## src/rtl/bm_pkg.sv

```systemverilog
// Shared definitions for the Box-Muller stream controller.
// Provides the controller FSM state type, the {s1,s2} product pair layout
// and default sizing constants used by bm_stream_ctrl and its pair FIFO.
package bm_pkg;

  // Default datapath sample width (the datapath also exists in a 48-bit flavour)
  localparam int BM_OUT_W    = 32;
  // Default cycles from gen_en to a valid product on bm_out1/bm_out2
  localparam int BM_PIPE_LAT = 4;
  // Default pair-FIFO depth in pairs (power of 2)
  localparam int BM_DEPTH    = 4;

  typedef enum logic [1:0] {
    IDLE,
    RUN,
    DRAIN
  } bm_state_t;

  // One captured product pair: s1 = sin product (sent first), s2 = cos product
  typedef struct packed {
    logic [BM_OUT_W-1:0] s1;
    logic [BM_OUT_W-1:0] s2;
  } bm_pair_t;

endpackage

```

## src/rtl/bm_pair_fifo.sv

```systemverilog
// Small synchronous FIFO holding captured product pairs.
// Ports:
//   clk, rst    clock, asynchronous active-high reset
//   push/data   write one entry (ignored when full)
//   pop         retire the head entry (ignored when empty)
//   head        current head entry, valid whenever empty=0
//   full/empty  occupancy flags derived from the registered count
//   count       registered number of stored entries, 0..DEPTH
// The head is read combinationally so the serialiser can present a pair in
// the cycle right after it is captured; with a handful of entries this maps
// to distributed storage rather than block RAM.
module bm_pair_fifo #(
  parameter int W     = 64,
  parameter int DEPTH = 4
) (
  input  logic                         clk,
  input  logic                         rst,
  input  logic                         push,
  input  logic [W-1:0]                 push_data,
  input  logic                         pop,
  output logic [W-1:0]                 head,
  output logic                         full,
  output logic                         empty,
  output logic [$clog2(DEPTH+1)-1:0]   count
);

  localparam int PW = $clog2(DEPTH);
  localparam int CW = $clog2(DEPTH+1);

  logic [W-1:0]  mem [DEPTH];
  logic [PW-1:0] wr_ptr_reg;
  logic [PW-1:0] rd_ptr_reg;
  logic [CW-1:0] count_reg;
  logic          push_ok;
  logic          pop_ok;

  assign full    = (count_reg == CW'(DEPTH));
  assign empty   = (count_reg == '0);
  assign count   = count_reg;
  assign push_ok = push && !full;
  assign pop_ok  = pop && !empty;
  assign head    = mem[rd_ptr_reg];

  // Storage is not reset; stale contents are never visible because the
  // consumer gates everything with empty.
  always_ff @(posedge clk) begin
    if (push_ok) begin
      mem[wr_ptr_reg] <= push_data;
    end
  end

  always_ff @(posedge clk or posedge rst) begin
    if (rst) begin
      wr_ptr_reg <= '0;
      rd_ptr_reg <= '0;
      count_reg  <= '0;
    end else begin
      if (push_ok) begin
        wr_ptr_reg <= wr_ptr_reg + PW'(1);
      end
      if (pop_ok) begin
        rd_ptr_reg <= rd_ptr_reg + PW'(1);
      end
      // Simultaneous push and pop leaves the count unchanged
      case ({push_ok, pop_ok})
        2'b10:   count_reg <= count_reg + CW'(1);
        2'b01:   count_reg <= count_reg - CW'(1);
        default: count_reg <= count_reg;
      endcase
    end
  end

endmodule

```

## src/rtl/bm_stream_ctrl.sv

```systemverilog
// Sequencing controller for the Box-Muller Gaussian datapath.
// Issues datapath enables under a credit limit, tracks in-flight pairs with a
// tag shift register matching the datapath latency, captures each
// {bm_out1,bm_out2} pair into a pair FIFO and serialises the pairs onto a
// single valid/ready sample stream (out1 half first, then out2 half).
// Ports:
//   clk, rst            clock, asynchronous active-high reset
//   start, burst_len    begin a burst of burst_len samples (0 = continuous)
//   stop                end continuous mode
//   gen_en              datapath advance/read enable
//   bm_out1, bm_out2    datapath sin / cos products
//   s_data, s_valid     output sample stream
//   s_ready             consumer ready
//   busy                controller not idle
//   done                one-cycle pulse when the burst has fully drained
module bm_stream_ctrl
  import bm_pkg::*;
#(
  parameter int OUT      = 32,
  parameter int PIPE_LAT = BM_PIPE_LAT,
  parameter int DEPTH    = BM_DEPTH,
  parameter int CNT_W    = 16
) (
  input  logic             clk,
  input  logic             rst,
  input  logic             start,
  input  logic [CNT_W-1:0] burst_len,
  input  logic             stop,
  output logic             gen_en,
  input  logic [OUT-1:0]   bm_out1,
  input  logic [OUT-1:0]   bm_out2,
  output logic [OUT-1:0]   s_data,
  output logic             s_valid,
  input  logic             s_ready,
  output logic             busy,
  output logic             done
);

  localparam int IW = $clog2(PIPE_LAT+1);
  localparam int FW = $clog2(DEPTH+1);

  bm_state_t        state_reg;
  bm_state_t        state_next;
  logic             cont_reg;
  logic [CNT_W-1:0] pairs_left_reg;
  logic [CNT_W-1:0] samples_left_reg;
  logic             half_reg;
  logic [PIPE_LAT-1:0] tag_reg;
  logic [PIPE_LAT-1:0] tag_next;
  logic [IW-1:0]    inflight_reg;

  logic [2*OUT-1:0] fifo_head;
  logic             fifo_full;
  logic             fifo_empty;
  logic [FW-1:0]    fifo_count;

  logic             capture;
  logic             credits_ok;
  logic             hs;
  logic             last_odd;
  logic             pop;
  logic             drained;
  logic             accept;
  logic [CNT_W-1:0] pairs_init;

  // ceil(burst_len/2) without needing an extra carry bit
  assign pairs_init = (burst_len >> 1) + {{(CNT_W-1){1'b0}}, burst_len[0]};
  assign accept     = (state_reg == IDLE) && start;
  assign busy       = (state_reg != IDLE);

  // A tag leaving the last stage means the datapath presents its product now
  assign capture    = tag_reg[PIPE_LAT-1];
  // Every issued pair owns a FIFO slot from issue until it is popped, so the
  // FIFO can never overflow at capture time.
  assign credits_ok = (32'(inflight_reg) + 32'(fifo_count)) < 32'(DEPTH);

  assign s_valid  = !fifo_empty;
  assign hs       = s_valid && s_ready;
  // Only the final pair of an odd finite burst is reached with one sample left
  // while its out1 half is still pending; its out2 half is dropped.
  assign last_odd = !cont_reg && (samples_left_reg == CNT_W'(1));
  assign pop      = hs && (half_reg || last_odd);
  assign s_data   = !s_valid ? '0
                  : (half_reg ? fifo_head[OUT-1:0] : fifo_head[2*OUT-1:OUT]);
  assign drained  = (inflight_reg == '0) && fifo_empty && !half_reg;

  // Tag shift register: stage 0 takes gen_en, each later stage its predecessor
  assign tag_next[0] = gen_en;
  generate
    for (genvar gi = 1; gi < PIPE_LAT; gi++) begin : g_tag
      assign tag_next[gi] = tag_reg[gi-1];
    end
  endgenerate

  bm_pair_fifo #(
    .W     (2*OUT),
    .DEPTH (DEPTH)
  ) u_fifo (
    .clk       (clk),
    .rst       (rst),
    .push      (capture && !fifo_full),
    .push_data ({bm_out1, bm_out2}),
    .pop       (pop),
    .head      (fifo_head),
    .full      (fifo_full),
    .empty     (fifo_empty),
    .count     (fifo_count)
  );

  // Next-state and FSM outputs
  always_comb begin
    state_next = state_reg;
    gen_en     = 1'b0;
    done       = 1'b0;
    case (state_reg)
      IDLE: begin
        if (start) begin
          state_next = RUN;
        end
      end
      RUN: begin
        if (cont_reg) begin
          // stop suppresses issue in the same cycle it is seen
          if (stop) begin
            state_next = DRAIN;
          end else begin
            gen_en = credits_ok;
          end
        end else begin
          gen_en = credits_ok && (pairs_left_reg != '0);
          if ((pairs_left_reg == '0) ||
              (gen_en && (pairs_left_reg == CNT_W'(1)))) begin
            state_next = DRAIN;
          end
        end
      end
      DRAIN: begin
        if (drained) begin
          done       = 1'b1;
          state_next = IDLE;
        end
      end
      default: state_next = IDLE;
    endcase
  end

  always_ff @(posedge clk or posedge rst) begin
    if (rst) begin
      state_reg        <= IDLE;
      cont_reg         <= 1'b0;
      pairs_left_reg   <= '0;
      samples_left_reg <= '0;
      half_reg         <= 1'b0;
      tag_reg          <= '0;
      inflight_reg     <= '0;
    end else begin
      state_reg <= state_next;
      tag_reg   <= tag_next;

      if (accept) begin
        cont_reg         <= (burst_len == '0);
        pairs_left_reg   <= pairs_init;
        samples_left_reg <= burst_len;
      end else begin
        if (gen_en && !cont_reg) begin
          pairs_left_reg <= pairs_left_reg - CNT_W'(1);
        end
        if (hs && !cont_reg) begin
          samples_left_reg <= samples_left_reg - CNT_W'(1);
        end
      end

      if (hs) begin
        half_reg <= !half_reg && !last_odd;
      end

      case ({gen_en, capture})
        2'b10:   inflight_reg <= inflight_reg + IW'(1);
        2'b01:   inflight_reg <= inflight_reg - IW'(1);
        default: inflight_reg <= inflight_reg;
      endcase
    end
  end

endmodule

```

## config.mk

```make
export PLATFORM = ihp-sg13g2
export DESIGN_NAME = bm_stream_ctrl
export DESIGN_NICKNAME = d
export VERILOG_FILES = /design/src/rtl/bm_pkg.sv /design/src/rtl/bm_pair_fifo.sv /design/src/rtl/bm_stream_ctrl.sv
export SDC_FILE = /design/constraint.sdc
export NUM_CORES = 1
export LEC_CHECK = 0
export BUFFER_PORTS_ARGS = -buffer_cell sg13g2_buf_2
export CORE_MARGIN = 20
export CORE_UTILIZATION = 27
export DETAILED_ROUTE_END_ITERATION = 8
export GPL_TIMING_DRIVEN = 0
export HOLD_SLACK_MARGIN = 0.06
export PLACE_DENSITY = 0.47
export SLEW_MARGIN = 20
export SYNTH_ARGS = -nofsm -noshare
export SYNTH_HDL_FRONTEND = slang
export SYNTH_SLANG_ARGS = --single-unit
```

## constraint.sdc

```tcl
create_clock -name clk -period 1.41 [get_ports clk]
set_input_delay 0.0705 -clock clk [delete_from_list [all_inputs] [get_ports clk]]
set_output_delay 0.0705 -clock clk [all_outputs]
set_load 0.01 [all_outputs]
```

== After elaboration in Yosys (flattened, before gate mapping) ==
Memory sizes are Yosys's and may differ from the RTL's.
Index checks and enable logic that the tools add are counted.
Storage, ports and cells
  word-level logic and storage cells: 89
  register bits: 50
  RAM bits: 256
  memories: 1
  output and inout bits: 36
Memories
  u_fifo.mem: depth 4, bits a word 64, read ports 1, clocked after Yosys merged registers in 0, wr ports 1, line bm_pair_fifo.sv:30  | logic [W-1:0] mem [DEPTH];
Operators by class
  add/subtract/negate cells: 10
  $lt $le $gt $ge: 1
  reductions and logical operators: 33
  equal/unequal tests: 13
  muxes and demuxes: 21
Operators with widths (count)
  16-bit two-way mux: 4
  32-bit two-way mux: 2
  16-bit by 1-bit equality test with 1-bit output (second input constant): 2
  16-bit zero test: 2
  16-bit by 1-bit subtractor with 16-bit output (second input constant): 2
  15-bit by 1-bit adder with 16-bit output: 1
  16-bit nonzero test: 1
  1-bit logical AND: 14
  3-bit one-hot mux with 2 select lines: 2
  2-bit two-way mux: 5
  2-bit nonzero test: 5
  1-bit two-way mux: 7
  3-bit by 1-bit adder with 3-bit output (second input constant): 2
  2-bit by 1-bit equality test with 1-bit output (second input constant): 3
  2-bit equality test (second input constant): 3
  3-bit zero test: 2
  3-bit inequality test (second input constant): 2
  2-bit one-hot mux with 3 select lines: 1
  3-bit by 1-bit subtractor with 3-bit output (second input constant): 2
  1-bit zero test: 5
  2-bit by 1-bit adder with 2-bit output (second input constant): 2
  3-bit by 3-bit adder with 4-bit output: 1
  4-bit by 3-bit < comparator with 1-bit output (second input constant): 1
  2-bit inequality test (second input constant): 2
  other kinds (4): 5

== Logic depth before layout (Yosys ltp) ==
Gate-level depths: netlist of run 1.
  depth after elaboration: 8
  depth in mapped cells: 9

== Modules after synthesis ==
A second synthesis of run 1 with hierarchy kept.
Unflattened totals
  cells, all modules: 1130
  area total of the unflattened synthesis: 27805.5 µm²
Modules (own cells, without submodules)
  bm_pair_fifo: times used 1, area each 21832.7 µm², cells each 671
  bm_stream_ctrl: times used 1, area each 5972.8 µm², cells each 459

== Worst setup path after synthesis of run 1 ==
Ideal clock, no wire load.
  path type: register -> register
  start: reg pairs_left_reg[6]
  end: reg inflight_reg[1]
  library setup time: 0.138 ns
  arrival: 1.030 ns
  setup slack: 0.242 ns
  cell stages (with the launch flop): 7
  required time: 1.272 ns
  cells stage by stage: dfrbpq_1 -> buf_8 -> or4_1 -> nor4_2 -> nand3_1 -> and3_1 -> a221oi_1
Between the ends
  cells in the longest elaborated chain, start to end: 6
  elaborated cells between the ends (all ways): 8
RTL lines
  from (decl): line bm_stream_ctrl.sv:45  | logic [CNT_W-1:0] pairs_left_reg;
  from (signal assigned): line bm_stream_ctrl.sv:162  | pairs_left_reg <= pairs_init;
  from (signal assigned): line bm_stream_ctrl.sv:166  | pairs_left_reg <= pairs_left_reg - CNT_W'(1);
  16-bit nonzero test (*): line bm_stream_ctrl.sv:130  | gen_en = credits_ok && (pairs_left_reg != '0);
  1-bit logical AND (*): line bm_stream_ctrl.sv:130
  1-bit two-way mux (*): line bm_stream_ctrl.sv:122  | if (cont_reg) begin
  1-bit two-way mux (*): line bm_stream_ctrl.sv:115  | case (state_reg)
  2-bit by 1-bit equality test with 1-bit output or 2-bit equality test (tied branches): line bm_stream_ctrl.sv:177  | case ({gen_en, capture})
  3-bit one-hot mux with 2 select lines or 2-bit nonzero test (tied branches)
  to (signal assigned): line bm_stream_ctrl.sv:178  | 2'b10: inflight_reg <= inflight_reg + IW'(1);
  to (signal assigned): line bm_stream_ctrl.sv:179  | 2'b01: inflight_reg <= inflight_reg - IW'(1);
  to (signal assigned): line bm_stream_ctrl.sv:180  | default: inflight_reg <= inflight_reg;
  to (decl): line bm_stream_ctrl.sv:50  | logic [IW-1:0] inflight_reg;
Mark *: on every way between the ends. The rest lies on a longest branch, timed or not.
A chain may end at the register's enable or synchronous reset.

== Worst setup path after layout of run 1 ==
  start: reg half_reg
  end: out s_data[17]
Between the ends
  cells in the longest elaborated chain, start to end: 2
RTL lines
  from (decl): line bm_stream_ctrl.sv:47  | logic half_reg;
  from (signal assigned): line bm_stream_ctrl.sv:174  | half_reg <= !half_reg && !last_odd;
  32-bit two-way mux: line bm_stream_ctrl.sv:84  | : (half_reg ? fifo_head[OUT-1:0] : fifo_head[2*OUT-1:OUT]);
  32-bit two-way mux: line bm_stream_ctrl.sv:83  | assign s_data = !s_valid ? '0
  to (decl): line bm_stream_ctrl.sv:32  | output logic [OUT-1:0] s_data,
Every way passes these cells.

==> results of run 1 <==
-- per-stage QoR --
step / setup TNS (ns) / total power (uW) / hold WS (ns) / setup slack, ns
floorplan: 0 / 27200 / 0.166 / 0.242
global placement: -22.89 / 30700 / 0.187 / -0.341
detailed placement: -153.46 / 31300 / 0.187 / -0.804
CTS: -1.02 / 41400 / 0.109 / -0.0867
global route: -2.33 / 43600 / 0.139 / -0.111
finish: 0 / 41600 / 0.156 / 0.0149
-- cell type report --
cell class                 count  area share, %
inverter                      17          0.289
multi-input combinational    721           31.6
tie                          256           5.11
buffer                        80           3.18
sequential                   306           41.2
clock buffer                  50           6.23
timing repair buffer         311           12.4
-- cells in the mapped netlist, drive strengths merged --
cell | n | area [um^2]
dfrbpq | 306 | 15000
mux2 | 265 | 4810
buf | 85 | 811
nand2 | 80 | 584
mux4 | 64 | 2440
a21oi | 46 | 423
nand2b | 38 | 350
nor2 | 27 | 196
nor3 | 27 | 267
o21ai | 27 | 245
nor4 | 26 | 337
nand3 | 23 | 209
xnor2 | 23 | 334
inv | 17 | 94.3
xor2 | 12 | 174
a21o | 10 | 127
nand4 | 9 | 98.0
a22oi | 8 | 86.8
and2 | 8 | 72.6
or2 | 6 | 54.4
nand3b | 5 | 63.5
a221oi | 4 | 58.1
or3 | 4 | 50.8
and4 | 3 | 43.5
and3 | 2 | 25.4
nor2b | 2 | 18.1
or4 | 2 | 29.0
tiehi | 1 | 7.26
-- cell families after synthesis --
group                  Yosys count
AO/OA/AOI/OAI                   95
XOR/XNOR                        35
buffers and inverters          102
flip-flops                     306
multiplexers                   329
other                            1
AND/OR/NAND/NOR                262
-- power groups by stage --
stage	logic, uW	clock network (uW)	registers (uW)
final	14500	7850	19200
after CTS	14200	7970	19200
after detailed placement	12000	0	19300
after floorplan	8500	0	18700
after global routing	15700	8290	19600
after global placement	11500	0	19200
-- how the worst min path moves through the flow --
stage | slack [ns] | startpoint | end | depth (start not counted)
after floorplan | 0.17 | burst_len[11] | samples_left_reg[11] | 2
after global placement | 0.19 | tag_reg[0] | tag_reg[1] | 0
after detailed placement | 0.19 | tag_reg[0] | tag_reg[1] | 0
after CTS | 0.11 | stop | state_reg[1] | 4
after global routing | 0.14 | stop | state_reg[1] | 4
final | 0.16 | stop | state_reg[1] | 4
-- metal layers --
| metal | up-vias | GRT usage [%] | part of all wire (%) |
|---|---|---|---|
| Metal1 | 5415 | - | - |
| Metal2 | 4656 | 12.9 | 47 |
| Metal3 | 57 | 12.1 | 52 |
| Metal4 | 2 | 0.0166 | 0.33 |
| Metal5 | - | 0 | 0.0098 |
-- repair_timing --
| item | in CTS | in global routing |
|---|---|---|
| setup buffers | 23 | 15 |
| resized for setup | 281 | 70 |
| setup endpoints to repair | 316 | 223 |
| hold buffers | 81 | 0 |
| endpoints found under the hold margin | 276 | 0 |
| pin swaps | 30 | 41 |
-- cell usage in the layout, fill, tap and decap left out, drive strengths merged --
master | netlist | final
a21o | 10 | 10
mux4 | 64 | 64
dlygate4sd3 | 0 | 81
nand4 | 9 | 9
nor2b | 2 | 2
and2 | 8 | 8
and3 | 2 | 2
nor2 | 27 | 27
a21oi | 46 | 46
o21ai | 27 | 27
tiehi | 1 | 256
a221oi | 4 | 4
nand3b | 5 | 5
nor4 | 26 | 26
or2 | 6 | 6
buf | 85 | 360
xor2 | 12 | 12
and4 | 3 | 3
nand2 | 80 | 80
nand2b | 38 | 38
a22oi | 8 | 8
xnor2 | 23 | 23
or4 | 2 | 2
inv | 17 | 17
nand3 | 23 | 23
dfrbpq | 306 | 306
nor3 | 27 | 27
mux2 | 265 | 265
or3 | 4 | 4
-- worst max-delay path: cells and delay by family (launching register included) --
kind	cells	cell delay, ns
compound gates	1	0.06
buf+inv	7	0.54
flops	1	0.18
mux	1	0.20
simple gates	1	0.05
==> key figures, run 1 <==
Status
  – Outcome: complete, no violations

Routing
  – DR DRC count: 0
  – Routed Antenna Nets: 0
  – Vias: between 10000 and 15000
  – Total Wirelength: ~61000 um
  – Metal3 WL: 32100 um
  – Drt pass-1 iters: 4
  – Vias per cell: around 5.8
  – Detailed router's first-iteration violation count: 293
  – Routed length per instance: roughly 35 um
  – Metal2 WL: 28900 um
  – WL Metal4: 200 um

Setup path
  – CP required: between 1 and 1.5 ns
  – CP endpoint: s_data[17]
  – Worst path cell trace: buf_8 > buf_16 > buf_16 > buf_16 > buf_16 > buf_4 > mux4_1 > nand2_2 > a21oi_2 > buf_2
  – Crit Path Category: register to output pin
  – R2r setup slk: roughly 0.07 ns
  – Most used cell, CP: buf_16
  – CP startpoint: half_reg
  – Worst stage delay on the critical path: 0.20 ns
  – Terminus of the critical flop-to-flop path: pairs_left_reg[12]
  – Reg2Reg Depth: 6
  – CP max FO: 8
  – Slowest cell on crit path: mux4_1
  – CP Capture Type: output pin
  – Crit path launch type: register
  – Arr. time, crit path: 1.32 ns
  – Worst R2R Start: pairs_left_reg[6]

Floorplanning
  – Die Ht: about 360 um
  – I/O pin count: roughly 120
  – Tap cells: 0
  – Row cnt: 82
  – Floorplan core area: 97900 um^2
  – Starting density of the core: 27.6%
  – DIE WIDTH: roughly 360 um
  – Die ar.: 127000 um^2

Timing
  – Fmax: between 700 and 800 MHz
  – Actual slew at the worst max-slew pin: 0.270 ns
  – Max Slew Vio Count: 0
  – Worst Clk Skew: between 0.005 and 0.006 ns
  – Hold Vio Cnt, Final: 0
  – Max-fanout violation count: 0
  – Final setup vio count: 0
  – Unrepaired setup endpoints after global routing: yes
  – Post-route minimum period: ~1.4 ns
  – Crit share post-route: 98.9%
  – Slew HR: between 80 and 90%

Logic synthesis
  – Post-synthesis compound-gate area fraction: 3.48%
  – Synthesized instance count: 1130
  – Main combinational cell family by area after synthesis: multiplexers
  – Yosys warnings: 1
  – Mapped Area: between 20000 and 30000 um^2
  – XOR/XNOR Fraction of Synth Area: ~1.9%
  – Mean Syn Cell Area: around 24 um^2
  – Simple-gate share of the synthesized area: around 8.9%
  – Post-synthesis mux area share: 26.8%
  – Yosys cell types: 37
  – Synth Register Bits: around 310
  – Seq/Total Area, Yosys: 55.5%

CTS
  – Worst-skew pair later-pin latency: roughly 0.27 ns
  – Root buf cell: buf_16
  – Clock Path Buffers: 3
  – CTS sink count: between 300 and 400
  – Inserted Clock Buffers: 48
  – H-tree depth: 3
  – Clock Pin Slew Worst Setup and Hold Paths: ~0.03 ns
  – TritonCTS clock tree: built

Cells and area
  – Multi-input gate area: 11500 um^2
  – Fill cells: roughly 5900
  – Nets: 1826
  – Fin cells: 1741
  – Finished Core Util: between 30% and 40%
  – Flip-flop and latch area: approximately 15000 um^2
  – Ant. Diodes: 0
  – Fraction of layout cells with a size suffix above 1: between 20% and 30%
  – Max reg flops: 256
  – Post-route cell area: around 36000 um^2
  – Area Growth Syn to Fin: 34.8%

Global route
  – Number of global-route vias before repair: around 11000
  – GRT overflow: 0
  – Largest net degree at the start of global routing: 9
  – First-pass GRT wire length: around 89000 um
  – Antenna violations before repair: 0
  – Total track usage: between 6 and 7%

Pwr
  – P per Cell Area: between 1000 and 1500 nW/um^2
  – VDD IR-drop max: 0.0144 V
  – P_leak: 4.16 uW
  – Logic pwr share: a little over a third
  – P_sw: about 10000 uW
  – Switching Share: approximately a quarter
  – Sequential share of power: a little under half
  – Int Pwr: 31600 uW
  – Clk pwr share: between 10% and 20%

Worst hold path
  – Worst Hold Class: primary input to register

Job
  – MaxCap Viol Count: 0

Placed design
  – Placed standard-cell area: 30400 um^2
  – Port-buffer cells: ~120
  – Dpl cells: roughly 1600
  – Global placer's final weighted congestion: 0.503
  – Dpl hpwl: around 46000 um
Power figures use the tool's default switching activity.
==> inputs of run 2 (changes only) <==
- CORE_ASPECT_RATIO: not set -> 0.75
- GPL_ROUTABILITY_DRIVEN: not set -> 0
==> run 2 against run 1 <==
Via count up 0.68%. Clock power down 0.9%. Power grew 0.12%. Maximum frequency rose by 1.4%. First-iteration DRC count rose by 6.1%. Non-clock buffer count up 12.
==> key figures, run 2 (synthesized netlist as in run 1, its figures left out) <==
Setup path
  – Worst stage delay on the critical path: 0.17 ns (-0.03 ns)
  – CP required: 1.56 ns (+0.22 ns)
  – Crit path launch type: register
  – CP max FO: 8 (unchanged)
  – Worst path cell trace: buf_2 > buf_8 > nor2_2 > a21oi_2 > buf_1 > nand3b_1 > buf_2 > buf_8 > buf_2 > buf_8 > mux2_1
  – Crit Path Category: register to register
  – Arr. time, crit path: 1.53 ns (+0.21 ns)
  – Kind of cell adding the most delay to the critical path: buffers and inverters
  – R2r setup slk: 0.03 ns (-0.04 ns)
  – Slowest cell on crit path: dfrbpq_1
  – CP Capture Type: register
  – Worst Path Buf+Inv: 7 (unchanged)

Global route
  – Total track usage: 6.43% (+0.17 points)
  – Number of global-route vias before repair: 11362 (-0.67%)
  – GRT overflow: 0 (unchanged)
  – Antenna violations before repair: 0 (unchanged)
  – First-pass GRT wire length: 92100 um (+3.1%)
  – Largest net degree at the start of global routing: 9 (unchanged)

Timing
  – Worst Clk Skew: 0.00527 ns (-0.000423 ns)
  – Crit share post-route: 97.6% (-1.4 points)
  – Max-fanout violation count: 0 (unchanged)
  – Unrepaired setup endpoints after global routing: yes
  – Post-route minimum period: 1.38 ns (-0.0191 ns)
  – Hold Vio Cnt, Final: 0 (unchanged)
  – Final TNS setup: 0 ns (unchanged)
  – Max Slew Vio Count: 0 (unchanged)
  – Fmax: 727 MHz (+1.4%)
  – Slew HR: 88.7% (-0.56 points)
  – Actual slew at the worst max-slew pin: 0.284 ns (+0.0140 ns)
  – Final setup vio count: 0 (unchanged)

Floorplanning
  – Row cnt: 71 (-13%)
  – I/O pin count: 121 (unchanged)
  – Die ar.: 127000 um^2 (+0.21%)
  – DIE WIDTH: 405 um (+14%)
  – Floorplan core area: 97900 um^2 (about the same)
  – Die Ht: 314 um (-12%)
  – Tap cells: 0 (unchanged)
  – Starting density of the core: 27.6% (about the same)

Routing
  – Detailed router's first-iteration violation count: 311 (+6.1%)
  – Routed Antenna Nets: 0 (unchanged)
  – Metal3 WL: 29800 um (-7.3%)
  – Vias per cell: 5.81 (about the same)
  – Vias: 10199 (+0.68%)
  – DR DRC count: 0 (unchanged)
  – Metal2 WL: 32900 um (+14%)
  – Total Wirelength: 63100 um (+3.0%)
  – WL Metal4: 416 um (+110%)
  – Routed length per instance: 36.0 um (+2.2%)
  – Drt pass-1 iters: 4 (unchanged)

Cells and area
  – Post-route cell area: 36400 um^2 (about the same)
  – Finished Core Util: 37.2% (about the same)
  – Fraction of layout cells with a size suffix above 1: 22.4% (-0.86 points)
  – Fin cells: 1754 (+0.75%)
  – Nets: 1838 (+0.66%)
  – Fill cells: 5934 (+0.37%)
  – Leading cell types in the layout, fill and taps excluded: 298 x dfrbpq_1, 265 x mux2_1, 256 x tiehi
  – Ant. Diodes: 0 (unchanged)
  – Max reg flops: 256 (unchanged)
  – Commonest non-fill, non-tap cell in the layout: dfrbpq_1
  – Area Growth Syn to Fin: 34.8% (about the same)

CTS
  – H-tree depth: 3 (unchanged)
  – CTS sink count: 306 (unchanged)
  – Clock Pin Slew Worst Setup and Hold Paths: 0.03 ns (about the same)
  – TritonCTS clock tree: built
  – Inserted Clock Buffers: 48 (unchanged)
  – Root buf cell: buf_16
  – Clock Path Buffers: 3 (unchanged)
  – Worst-skew pair later-pin latency: 0.27 ns (about the same)

Placed design
  – Dpl cells: 1576 (-0.063%)
  – Dpl hpwl: 47200 um (+2.2%)
  – Placed standard-cell area: 30400 um^2 (about the same)
  – Port-buffer cells: 115 (unchanged)

Job
  – MaxCap Viol Count: 0 (unchanged)

Pwr
  – P_leak: 4.15 uW (-0.22%)
  – Total power: 41700 uW (+0.12%)
  – P per Cell Area: 1150 nW/um^2 (+0.14%)
  – VDD IR-drop max: 0.0194 V (+35%)

Worst hold path
  – Worst Hold Class: primary input to register

Status
  – Outcome: complete, no violations
-- run 2: through the flow --
step | setup slack [ns] | hold slack [ns]
after floorplan | 0.242 | 0.166
after global placement | -0.302 | 0.186
after detailed placement | -0.794 | 0.188
after CTS | -0.0529 | 0.107
after global routing | -0.0987 | 0.147
final | 0.0339 | 0.149
-- run 2: final timing paths --
check,from,endpoint,cells past startpoint
worst max-delay path,u_fifo.count[1],u_fifo.mem[2][28],11
worst min-delay path,stop,state_reg[1],4
worst max register to register,u_fifo.count[1],u_fifo.mem[2][28],11
worst min register to register,tag_reg[0],tag_reg[1],0
max in group asynchronous,rst,samples_left_reg[8],5
min in group asynchronous,rst,u_fifo.wr_ptr_reg[1],3
-- run 2: worst register-to-register path, stage by stage, from the launching register on --
cell and delay [ns]:
dfrbpq_1 0.17, buf_2 0.08, buf_8 0.08, nor2_2 0.04, a21oi_2 0.10, buf_1 0.09
nand3b_1 0.11, buf_2 0.13, buf_8 0.10, buf_2 0.11, buf_8 0.11, mux2_1 0.14
-- run 2: final cells by class --
| class | instances | area, um^2 | area share (%) |
|---|---|---|---|
| Timing Repair Buffer | 324 | 4590 | 12.6 |
| Sequential cell | 306 | 15000 | 41.2 |
| Buffer | 79 | 1170 | 3.21 |
| Clock inverter | 2 | 18.1 | 0.0499 |
| Tie cell | 256 | 1860 | 5.11 |
| Clock buffer | 49 | 2220 | 6.11 |
| Multi-Input combinational cell | 721 | 11400 | 31.4 |
| Inverter | 17 | 105 | 0.289 |
-- run 2: power by group --
| group | internal, uW | switching (uW) |
|---|---|---|
| Combinational | 8760 | 5860 |
| Sequential | 17700 | 1580 |
| Clock | 5070 | 2710 |
| Total | 31500 | 10100 |
-- run 2: per-layer routing --
layer	vias up	track usage [%]	part of all wire [%]
Metal4	4	0.0631	0.66
Metal3	61	11.1	47
Metal5	-	0	0.024
Metal1	5420	-	-
Metal2	4714	14.9	52
-- run 2: what timing repair did --
| item | 4_1_cts | 5_1_grt |
|---|---|---|
| pin swaps | 22 | 37 |
| hold buffers | 81 | 0 |
| setup endpoints to repair | 317 | 257 |
| gates resized for setup | 282 | 59 |
| hold endpoints to repair | 274 | 0 |
| setup buffers | 39 | 16 |
==> inputs of run 3 (changes only) <==
- PLACE_DENSITY: 0.47 -> not set
==> run 3 against run 2 <==
The run now ends with negative setup slack unresolved. Power up 0.71%. Register-to-register slack better by 0.02 ns. Setup slack worse by 0.047 ns. Die area unchanged.
==> key figures, run 3 (synthesized netlist as in run 1, its figures left out) <==
Timing
  – Slew HR: 89.0% (+0.39 points)
  – Max-fanout violation count: 0 (unchanged)
  – Final setup vio count: 1 (+1)
  – Crit share post-route: 101% (+3.3 points)
  – Max Slew Vio Count: 0 (unchanged)
  – Hold Vio Cnt, Final: 0 (unchanged)
  – Post-route minimum period: 1.42 ns (+0.0467 ns)
  – Worst Clk Skew: 0.0126 ns (+0.00731 ns)
  – Worst Slack Setup Final: -0.0128 ns (-0.0467 ns)
  – Final TNS setup: -0.0128 ns (-0.0128 ns)
  – Unrepaired setup endpoints after global routing: yes
  – Fmax: 703 MHz (-3.3%)
  – Actual slew at the worst max-slew pin: 0.275 ns (-0.00974 ns)

Routing
  – Vias per cell: 5.87 (+1.0%)
  – Metal3 WL: 27200 um (-8.5%)
  – Metal2 WL: 33900 um (+3.1%)
  – DR DRC count: 0 (unchanged)
  – Total Wirelength: 62000 um (-1.8%)
  – Routed Antenna Nets: 0 (unchanged)
  – Drt pass-1 iters: 4 (unchanged)
  – WL Metal4: 829 um (+99%)
  – Routed length per instance: 35.4 um (-1.6%)
  – Top routing layer in use: Metal4
  – Detailed router's first-iteration violation count: 385 (+24%)
  – Vias: 10285 (+0.84%)

Floorplanning
  – Floorplan core area: 97900 um^2 (unchanged)
  – Row cnt: 71 (unchanged)
  – Die ar.: 127000 um^2 (unchanged)
  – I/O pin count: 121 (unchanged)
  – Die Ht: 314 um (unchanged)
  – DIE WIDTH: 405 um (unchanged)
  – Starting density of the core: 27.6% (unchanged)
  – Tap cells: 0 (unchanged)

Cells and area
  – Flip-flop and latch area: 15000 um^2 (about the same)
  – Multi-input gate area: 11500 um^2 (+0.38%)
  – Area Growth Syn to Fin: 35.1%
  – Max reg flops: 256 (unchanged)
  – Commonest non-fill, non-tap cell in the layout: dfrbpq_1
  – Fill cells: 5827 (-1.8%)
  – Nets: 1836 (-0.11%)
  – Ant. Diodes: 0 (unchanged)
  – Fraction of layout cells with a size suffix above 1: 23.2% (+0.84 points)
  – Leading cell types in the layout, fill and taps excluded: 302 x dfrbpq_1, 265 x mux2_1, 256 x tiehi

Global route
  – Total track usage: 6.28% (-0.15 points)
  – GRT overflow: 0 (unchanged)
  – Antenna violations before repair: 0 (unchanged)
  – Number of global-route vias before repair: 11239 (-1.1%)
  – Largest net degree at the start of global routing: 9 (unchanged)
  – First-pass GRT wire length: 90300 um (-1.9%)

CTS
  – Clock Pin Slew Worst Setup and Hold Paths: 0.03 ns (about the same)
  – Root buf cell: buf_16
  – H-tree depth: 3 (unchanged)
  – Inserted Clock Buffers: 48 (unchanged)
  – Worst-skew pair later-pin latency: 0.28 ns (about the same)
  – Clock Path Buffers: 3 (unchanged)
  – TritonCTS clock tree: built
  – CTS sink count: 306 (unchanged)

Setup path
  – Arr. time, crit path: 1.35 ns (-0.18 ns)
  – CP Capture Type: output pin
  – CP max FO: 5 (-3)
  – CP required: 1.34 ns (-0.22 ns)
  – Crit Path Category: register to output pin
  – Crit path launch type: register
  – R2r setup slk: 0.05 ns (+0.02 ns)

Job
  – MaxCap Viol Count: 0 (unchanged)

Placed design
  – Port-buffer cells: 115 (unchanged)
  – Dpl hpwl: 46800 um (-0.84%)

Pwr
  – P_leak: 4.16 uW (+0.35%)
  – Total power: 42000 uW (+0.71%)
  – VDD IR-drop max: 0.0104 V (-47%)
  – P per Cell Area: 1150 nW/um^2 (+0.45%)

Status
  – Outcome: finished, violations left
  – Failing checks: negative setup slack

Worst hold path
  – Worst Hold Class: primary input to register
## run 3: final cells by class
type / instances / share of cell area (%)
sequential: 306 / 41.1
multi-input combinational: 721 / 31.4
timing repair buffer: 319 / 12.6
clock buffer: 50 / 6.22
tie: 256 / 5.09
buffer: 82 / 3.23
inverter: 17 / 0.279
## run 3: where the power goes
group / total (uW) / internal [uW] / switching, uW
Clock: 7840 / 5160 / 2680
Combinational: 14900 / 8920 / 5960
Sequential: 19200 / 17700 / 1570
## run 3: path summary, 6_finish.rpt
path                                         to  cells past startpoint             from
max in group asynchronous     pairs_left_reg[2]                      5              rst
hold reg to reg                      tag_reg[1]                      0       tag_reg[0]
min in group asynchronous    pairs_left_reg[15]                      3              rst
setup / recovery                      s_data[5]                      9         half_reg
setup reg to reg           samples_left_reg[10]                     12  u_fifo.count[2]
hold / removal                     state_reg[1]                      4             stop
## run 3: repair_timing
| action | in CTS | in global routing |
|---|---|---|
| hold endpoints to repair | 278 | 0 |
| setup endpoints to repair | 315 | 174 |
| gates resized for setup | 294 | 47 |
| setup buffers | 35 | 18 |
| cloned | 0 | 0 |
| hold buffers | 81 | 0 |
| pin swaps | 28 | 29 |
## run 3: per-stage QoR
step / cell area [um^2] / worst slack (ns) / instances / hold slack, ns / util (%)
3_3_place_gp: 29900 / -0.258 / 1500 / 0.187 / 30.5
6_report: 36500 / -0.0128 / 1751 / 0.150 / 37.3
3_5_place_dp: 30400 / -0.830 / 1574 / 0.187 / 31.1
2_1_floorplan: 28800 / 0.242 / 1385 / 0.166 / -
4_1_cts: 36000 / -0.0958 / 1737 / 0.0880 / 36.8
5_1_grt: 36500 / -0.126 / 1751 / 0.134 / 37.3
## run 3: critical path: stages, from the launching register on
cell      delay, ns
dfrbpq_2       0.18
buf_8          0.09
buf_16         0.08
buf_16         0.08
buf_2          0.09
buf_16         0.08
mux4_1         0.19
nand2b_1       0.07
a21oi_2        0.11
buf_2          0.11
## run 3: metal layers
layer | vias up | global-route usage, %
Metal5 | - | 0
Metal4 | 0 | 0.0465
Metal3 | 115 | 10.2
Metal2 | 4745 | 15.4
Metal1 | 5425 | -
